### src/rtl/sched_pkg.sv
// Shared definitions for the frame scheduler: FSM state encoding and
// default frame geometry.
package sched_pkg;

    localparam int FRAME_W_DEF = 5;
    localparam int DRAIN_DEF   = 1;

    typedef enum logic [2:0] {
        ST_IDLE   = 3'd0,
        ST_CLEAR  = 3'd1,
        ST_SHIFT  = 3'd2,
        ST_DRAIN  = 3'd3,
        ST_REPORT = 3'd4
    } state_t;

endpackage

### src/rtl/rr_arb2.sv
// Two-way round-robin arbiter. The grant is always one-hot; with no request
// pending it points at the requester that did not win last.
module rr_arb2 (
    input  logic       clk,
    input  logic       reset,
    input  logic [1:0] req,
    input  logic       advance,
    output logic [1:0] gnt
);

    logic last_reg;

    always_ff @(posedge clk) begin
        if (reset) begin
            last_reg <= 1'b1;
        end else if (advance) begin
            last_reg <= gnt[1];
        end
    end

    always_comb begin
        gnt = last_reg ? 2'b01 : 2'b10;
        if (req == 2'b01) begin
            gnt = 2'b01;
        end else if (req == 2'b10) begin
            gnt = 2'b10;
        end
    end

endmodule

### src/rtl/frame_sched.sv
// Accepts frames from two requesters, serialises each one MSB first into an
// external sequence detector and reports whether the detector matched.
module frame_sched
    import sched_pkg::*;
#(
    parameter int FRAME_W = FRAME_W_DEF,
    parameter int DRAIN   = DRAIN_DEF
) (
    input  logic               clk,
    input  logic               reset,
    input  logic               req0_valid,
    input  logic [FRAME_W-1:0] req0_data,
    output logic               req0_ready,
    input  logic               req1_valid,
    input  logic [FRAME_W-1:0] req1_data,
    output logic               req1_ready,
    output logic               det_reset,
    output logic               det_inp,
    input  logic               det_out,
    output logic               res_valid,
    output logic               res_id,
    output logic               res_hit,
    output logic               busy
);

    localparam int CNT_W = $clog2(FRAME_W + 1);
    localparam logic [CNT_W-1:0] BIT_LAST = CNT_W'(FRAME_W - 1);
    localparam logic [2:0] DRAIN_LAST = (DRAIN > 0) ? 3'(DRAIN - 1) : 3'd0;

    state_t             state_reg;
    state_t             state_next;
    logic [FRAME_W-1:0] shift_reg;
    logic [CNT_W-1:0]   bit_cnt_reg;
    logic [2:0]         drain_cnt_reg;
    logic               hit_reg;
    logic               id_reg;
    logic               res_id_reg;
    logic               res_hit_reg;

    logic [1:0]         valid_vec;
    logic [1:0]         ready_vec;
    logic [1:0]         gnt;
    logic               xfer;
    logic [FRAME_W-1:0] sel_data;

    assign valid_vec = {req1_valid, req0_valid};

    rr_arb2 u_arb (
        .clk     (clk),
        .reset   (reset),
        .req     (valid_vec),
        .advance (xfer),
        .gnt     (gnt)
    );

    // Ready is purely combinational so a requester sees acceptance in the
    // same cycle it presents VALID while the scheduler is idle.
    for (genvar gi = 0; gi < 2; gi++) begin : g_ready
        assign ready_vec[gi] = !reset && (state_reg == ST_IDLE) && gnt[gi] && valid_vec[gi];
    end

    assign req0_ready = ready_vec[0];
    assign req1_ready = ready_vec[1];
    assign xfer       = |ready_vec;
    assign sel_data   = gnt[1] ? req1_data : req0_data;

    always_comb begin
        state_next = state_reg;
        case (state_reg)
            ST_IDLE: begin
                if (xfer) begin
                    state_next = ST_CLEAR;
                end
            end
            ST_CLEAR: begin
                state_next = ST_SHIFT;
            end
            ST_SHIFT: begin
                if (bit_cnt_reg == BIT_LAST) begin
                    state_next = (DRAIN > 0) ? ST_DRAIN : ST_REPORT;
                end
            end
            ST_DRAIN: begin
                if (drain_cnt_reg == DRAIN_LAST) begin
                    state_next = ST_REPORT;
                end
            end
            ST_REPORT: begin
                state_next = ST_IDLE;
            end
            default: begin
                state_next = ST_IDLE;
            end
        endcase
    end

    always_ff @(posedge clk) begin
        if (reset) begin
            state_reg     <= ST_IDLE;
            shift_reg     <= '0;
            bit_cnt_reg   <= '0;
            drain_cnt_reg <= '0;
            hit_reg       <= 1'b0;
            id_reg        <= 1'b0;
            res_id_reg    <= 1'b0;
            res_hit_reg   <= 1'b0;
        end else begin
            state_reg <= state_next;
            case (state_reg)
                ST_IDLE: begin
                    if (xfer) begin
                        shift_reg <= sel_data;
                        id_reg    <= gnt[1];
                    end
                end
                ST_CLEAR: begin
                    hit_reg       <= 1'b0;
                    bit_cnt_reg   <= '0;
                    drain_cnt_reg <= '0;
                end
                ST_SHIFT: begin
                    shift_reg <= {shift_reg[FRAME_W-2:0], 1'b0};
                    if (bit_cnt_reg != BIT_LAST) begin
                        bit_cnt_reg <= bit_cnt_reg + 1'b1;
                    end
                    // The detector output lags its input by a cycle, so the
                    // first shift cycle still reflects the cleared detector.
                    if (bit_cnt_reg != '0) begin
                        hit_reg <= hit_reg | det_out;
                    end
                end
                ST_DRAIN: begin
                    drain_cnt_reg <= drain_cnt_reg + 3'd1;
                    hit_reg       <= hit_reg | det_out;
                end
                ST_REPORT: begin
                    hit_reg     <= hit_reg | det_out;
                    res_id_reg  <= id_reg;
                    res_hit_reg <= hit_reg | det_out;
                end
                default: begin
                    hit_reg <= hit_reg;
                end
            endcase
        end
    end

    always_comb begin
        det_reset = reset || (state_reg == ST_CLEAR);
        det_inp   = 1'b0;
        res_valid = 1'b0;
        res_id    = 1'b0;
        res_hit   = 1'b0;
        busy      = 1'b0;
        if (!reset) begin
            det_inp   = (state_reg == ST_SHIFT) && shift_reg[FRAME_W-1];
            res_valid = (state_reg == ST_REPORT);
            busy      = (state_reg != ST_IDLE);
            if (state_reg == ST_REPORT) begin
                res_id  = id_reg;
                res_hit = hit_reg | det_out;
            end else begin
                res_id  = res_id_reg;
                res_hit = res_hit_reg;
            end
        end
    end

endmodule

### config.mk
export PLATFORM = asap7
export DESIGN_NAME = frame_sched
export DESIGN_NICKNAME = d
export VERILOG_FILES = /design/src/rtl/sched_pkg.sv /design/src/rtl/rr_arb2.sv /design/src/rtl/frame_sched.sv
export SDC_FILE = /design/constraint.sdc
export NUM_CORES = 1
export LEC_CHECK = 0
export ABC_AREA = 1
export CAP_MARGIN = 20
export CORE_MARGIN = 0.5
export CORE_UTILIZATION = 57
export CORNER = WC
export CTS_BUF_LIST = BUFx8_ASAP7_75t_R
export DETAILED_ROUTE_END_ITERATION = 16
export DONT_BUFFER_PORTS = 1
export PLACE_DENSITY = 0.75
export REMOVE_ABC_BUFFERS = 1
export SYNTH_ARGS = -nofsm -noshare
export SYNTH_HDL_FRONTEND = slang
export SYNTH_HIERARCHICAL = 1
export SYNTH_MINIMUM_KEEP_SIZE = 0
export SYNTH_SLANG_ARGS = --single-unit
### constraint.sdc
# times in ps, capacitances in fF
create_clock -name clk -period 428 [get_ports clk]
set_clock_uncertainty 15 [all_clocks]
set_input_delay 42.8 -clock clk [delete_from_list [all_inputs] [get_ports clk]]
set_output_delay 42.8 -clock clk [all_outputs]
set_load 10 [all_outputs]
==> flow_summary.yaml, run 1 <==
timing:
  max_freq_ghz: 2.42
  setup_violations: 0
  hold_viol: 0
  rsz0062_at_grt: "no"
  setup_tns_ps: 0
  drv_slew: 0
  slew_headroom_pct: 43.6
  period_needed_ps: 413
  finalCritPeriodShare_pct: 96.5
  worstMarginPinSlew_ps: 181
global_routing:
  grt.overflow.total: 0
  grt_max_degree: 13
  grt_pass1_vias: 1102
  grt_usage_pct: 8.14
  grt_pass1_wl_um: 444
clocking:
  cts_root_buf: "BUFx8"
  numCtsBuffers: 3
  clk_path_buf_depth: 2
  path_clk_slew_ps: 22
  htreeDepth: 1
  worstSkewPairLatency_ps: 63
  cts_tree: "done"
  clock_sinks: 19
pwr:
  power_per_cell_area_nw_per_um2: 5230
  p_comb_share_pct: 25.1
  p_int_uw: 74.9
  power_leakage_nw: 246
  sequentialPowerShare_pct: 44.7
  clock_power_share_pct: 30.3
  fin_total_pwr_uw: 105
  vdd_drop_max_mv: 3.65
  p_switching_uw: 29.9
  switching_share_pct: 28.5
yosys:
  yosysUniqueCellTypes: 26
  synth_area_sq_um: 18.0
  synth_comb_area_leader: "simple AND/OR/NAND/NOR gates"
  syn_avg_cell_area_sq_um: 0.120
  synth_fa_ha_area_share_pct: 0
  synth-seq-area-share_pct: 30.7
  synth_compound_area_share_pct: 22.3
  synth-xor-area-share_pct: 0.889
  ys_warn_count: 33
  synthSimpleGateAreaFrac_pct: 35.4
  synthCells: 150
  synth.ff_latch_count: 19
job:
  drv_cap: 0
hold_path:
  min_path_type: "primary input to flop"
critical_path:
  critical_path_class: "flop to primary output"
  worstPathRequired_ps: 370
  worstPathMaxFanout: 3
  cp_data_arrival_time_ps: 355
  start_kind: "flop"
  end_kind: "primary output"
  r2r_slack_ps: 24
drt:
  wl_per_cell_um: 1.26
  dr.pass1.iters: 2
  via_per_inst: 5.64
  drt-initial-drc-count: 18
  drc: 0
  drtAntennaViolNets: 0
  totalWireLength_um: 252
  dr_total_vias: 1127
placement:
  dp_hpwl_um: 208
  routabilityCongestion: 0.481
  io_buffers: 0
final_layout:
  mostFrequentLayoutCells: "21 x INVx1, 18 x AND2x2, 17 x DFFHQNx1, 13 x AO21x1"
  layout_commonest_cell: "INVx1"
  largest_reg_flops: 5
  final_util_pct: 66.8
  areaGrowthSynthToFinish_pct: 11.2
  final_nets: 176
  antenna_cells: 0
  layout-drive-gt1-share_pct: 35.0
floorplan:
  rows: 20
  fp.dieW_um: 6.63
  core_area_sq_um: 30.0
  start_util_pct: 60.0
  dieArea_sq_um: 43.9
  io_pins: 23
  die_h_um: 6.63
status:
  outcome: "completed"
[per-layer routing]
metal | routed length (um) | global-route usage, %
M7 | 0 | 0
M6 | 0 | 0
M5 | 14 | 3.03
M4 | 12 | 2.26
M3 | 122 | 15.9
M2 | 103 | 18.9
[final timing paths]
path	from	to	cells after the start
max	u_arb/last_reg	req0_ready	7
min	reset	res_hit_reg	2
max reg2reg	u_arb/last_reg	shift_reg[3]	8
min reg2reg	hit_reg	hit_reg	1
[cell usage after synthesis]
cell type  number  area [sq um]
INVx1          20         0.875
AND3x1          5         0.437
XNOR2x2         1         0.160
DFFHQNx1       19          5.54
AND2x4          1         0.146
AOI21x1         7         0.816
NAND2x1        12          1.05
NOR2x1         12          1.05
BUFx6f          1         0.146
OA211x2         2         0.233
AND2x2         18          1.57
AO21x1         13          1.14
OR4x1           1         0.102
BUFx3           1        0.0875
NOR3x1          3         0.481
AOI211x1        2         0.350
NAND3x2         1         0.292
INVx2           5         0.292
OAI21x1        11          1.28
NAND2x2         3         0.437
BUFx2           2         0.146
BUFx12f         1         0.262
NOR2x2          5         0.729
OR3x1           1        0.0875
OA21x2          2         0.204
BUFx4f          1         0.117
[power groups by stage]
stage	registers, mW	logic, mW	clock network [mW]
2_1_floorplan	0.0481	0.0228	0
3_3_place_gp	0.0483	0.0246	0
3_5_place_dp	0.0484	0.0250	0
4_1_cts	0.0469	0.0265	0.0323
5_1_grt	0.0471	0.0277	0.0335
6_report	0.0469	0.0263	0.0318
[what timing repair did]
item,in CTS,in global routing
hold endpoints to repair,8,0
setup endpoints to repair,5,3
resized for setup,3,3
hold buffers,4,0
pin swaps,0,1
setup buffers,3,0
[kinds of logic (layout without fill, tap and decap cells)]
| group | after synthesis | in the layout |
|---|---|---|
| xor+xnor | 1 | 1 |
| simple gates | 62 | 62 |
| flops | 19 | 19 |
| buf+inv | 31 | 41 |
| compound gates | 37 | 37 |
[cell type report]
cell class / count / area, sq um
flip-flops and latches: 19 / 5.57
inverters: 25 / 1.18
fillers: 176 / 9.97
multi-input cells: 100 / 10.6
clock buffers: 3 / 0.525
well taps: 40 / 1.17
repair buffers: 12 / 0.991
clock inverters: 1 / 0.0437
[critical path, stage by stage (launching register included)]
cell,delay (ps)
DFFHQNx1,89
INVx2,25
NAND2x2,22
OAI21x1,27
NAND2x1,28
INVx1,22
AND2x2,37
BUFx4f,40
[stage by stage]
stage	area, sq um	setup WS [ps]	instances	hold slack (ps)
final	20.1	15.0	200	10.7
after global routing	20.1	0.771	200	9.91
after CTS	20.0	2.28	200	10.1
after detailed placement	18.8	15.1	189	22.4
after global placement	18.8	26.0	189	22.5
after floorplan	17.3	27.5	144	19.1
Note: power is estimated with default switching activity, not from simulation.
==> run 2, diff against run 1 <==
- CTS_BUF_LIST: BUFx8_ASAP7_75t_R -> BUFx16f_ASAP7_75t_R
- MAX_ROUTING_LAYER: unset -> M5
==> run 2 against run 1 <==
Sequential power rose by 1%. Fmax fell by 0.66%. Highest routed layer unchanged. Routed wire length rose by 4.4%. Largest power group is now the clock network. Non-clock buffer count fell by 4. Sequential cell count did not move. Hold slack got worse by 2.6 ps. Combinational power fell by 3%. Register-to-register slack got worse by 4 ps.
==> flow_summary.yaml, run 2 (synthesis gave the netlist of run 1 again) <==
status:
  outcome: "completed"
final_layout:
  multi_input_area_sq_um: 10.6
  final_util_pct: 67.0
  fillCellCount: 166
  areaGrowthSynthToFinish_pct: 11.6
  regArea_sq_um: 5.57
  antenna_cells: 0
  final_nets: 172
  layout_commonest_cell: "INVx1"
  largest_reg_flops: 5
  mostFrequentLayoutCells: "20 x INVx1, 18 x AND2x2, 17 x DFFHQNx1, 13 x AO21x1"
  layout-drive-gt1-share_pct: 34.0
critical_path:
  cp_slowest_cell: "DFFHQNx2"
  end_kind: "primary output"
  critical_path_class: "flop to primary output"
  crit_family: "simple AND/OR/NAND/NOR gates"
  r2r_end: "shift_reg[2]"
  cp_data_arrival_time_ps: 358
  worstPathMaxFanout: 7
  crit_chain: "AND3x2 > AND3x1 > NOR2x1 > OA21x2"
  r2r_slack_ps: 20
  worst-path-buf-inv: 0
  worstPathRequired_ps: 370
  start_kind: "flop"
  reg2regPathDepth: 8
  slowest_delay_ps: 119
  worstReg2RegStart: "u_arb/last_reg"
drt:
  drc: 0
  via_per_inst: 5.90
  drt-m2-wl_um: 105
  dr_total_vias: 1156
  wl_per_cell_um: 1.34
  wl_m4_um: 13
  totalWireLength_um: 263
  drtAntennaViolNets: 0
  dr.pass1.iters: 2
  wl_m3_um: 127
  drt-initial-drc-count: 13
hold_path:
  hold_depth: 3
  worstHoldEndpoint: "hit_reg"
  min_from: "det_out"
  min_path_type: "primary input to flop"
clocking:
  htreeDepth: 1
  clock_sinks: 19
  path_clk_slew_ps: 14
  worstSkewPairLatency_ps: 50
  cts_root_buf: "BUFx16f"
  clk_path_buf_depth: 2
  numCtsBuffers: 3
  cts_tree: "done"
floorplan:
  fp.dieW_um: 6.63
  die_h_um: 6.63
  dieArea_sq_um: 43.9
  core_area_sq_um: 30.0
  start_util_pct: 60.0
  rows: 20
  io_pins: 23
pwr:
  p_switching_uw: 32.5
  fin_total_pwr_uw: 127
  vdd_drop_max_mv: 4.76
  power_leakage_nw: 250
  clock_power_share_pct: 42.4
  p_int_uw: 94.0
  sequentialPowerShare_pct: 37.5
  power_per_cell_area_nw_per_um2: 6300
  p_comb_share_pct: 20.1
  switching_share_pct: 25.6
timing:
  worstMarginPinSlew_ps: 185
  max_freq_ghz: 2.41
  worst_slack_ps: 12.3
  hold_viol: 0
  rsz0062_at_grt: "no"
  setup_tns_ps: 0
  drv_slew: 0
  finalCritPeriodShare_pct: 97.1
  setup_violations: 0
  period_needed_ps: 416
  slew_headroom_pct: 42.3
placement:
  pre_cts_slack_ps: 16.9
  io_buffers: 0
  dp_hpwl_um: 206
  routabilityCongestion: 0.509
job:
  drv_cap: 0
global_routing:
  grt.overflow.total: 0
  grt_pass1_wl_um: 449
  grt_usage_pct: 10.7
  grt_max_degree: 13
  grt_pass1_vias: 1108
[run 2: cell types whose count changed in the layout (fill, tap and decap cells not counted)]
cell     before  now
BUFx16f       0    3
BUFx2        10    6
BUFx3         0    2
BUFx4f        1    0
BUFx6f        1    0
BUFx8         3    0
INVx1        21   20
INVx2         4    6
INVx3         1    0
[run 2: metrics by stage]
step	cells	cell area (sq um)	hold WS, ps
floorplan	144	17.3	19.1
global placement	189	18.8	22.5
detailed placement	189	18.8	23.1
CTS	196	20.1	7.67
global route	196	20.1	9.00
finish	196	20.1	8.05
[run 2: worst max path at each step]
stage	cells after the start	start	slack, ps	endpoint
floorplan	8	u_arb/last_reg	27	shift_reg[0]
global placement	9	u_arb/last_reg	26	shift_reg[1]
detailed placement	9	u_arb/last_reg	17	shift_reg[1]
CTS	4	state_reg[1]	0.003	res_hit
global route	4	state_reg[1]	3	res_hit
finish	4	state_reg[1]	12	res_hit
[run 2: cell type report]
| class | instances | share of cell area [%] |
|---|---|---|
| clock buffers | 3 | 4.78 |
| clock inverters | 1 | 0.217 |
| repair buffers | 8 | 3.04 |
| inverters | 25 | 5.87 |
| multi-input cells | 100 | 52.6 |
| flip-flops and latches | 19 | 27.7 |
| well taps | 40 | 5.80 |
[run 2: worst register-to-register path: stages (launching register included)]
cell and delay (ps):
DFFHQNx1 87, AND2x4 41, OAI21x1 33, INVx2 24
NAND2x2 23, AOI211x1 35, OAI21x1 69, AND2x2 58
NOR2x2 17
[run 2: power groups by stage]
stage                     Sequential [mW]  Combinational (mW)  Clock, mW
after floorplan                    0.0481              0.0228          0
after global placement             0.0483              0.0246          0
after detailed placement           0.0484              0.0250          0
after CTS                          0.0474              0.0255     0.0541
after global routing               0.0476              0.0267     0.0555
final                              0.0475              0.0254     0.0538
[run 2: metal layers]
metal | GRT usage [%] | part of all wire, % | up-vias
M1 | - | - | 482
M2 | 18.7 | 40 | 601
M3 | 16.1 | 48 | 50
M4 | 2.26 | 4.9 | 23
M5 | 3.43 | 6.5 | 0
M6 | - | 0 | 0
M7 | - | 0 | -
[run 2: what timing repair did]
item | CTS | global route
hold buffers | 1 | 0
setup buffers | 2 | 0
hold endpoints to repair | 7 | 0
pin swaps | 0 | 0
resized for setup | 2 | 3
endpoints found under the setup margin | 3 | 3
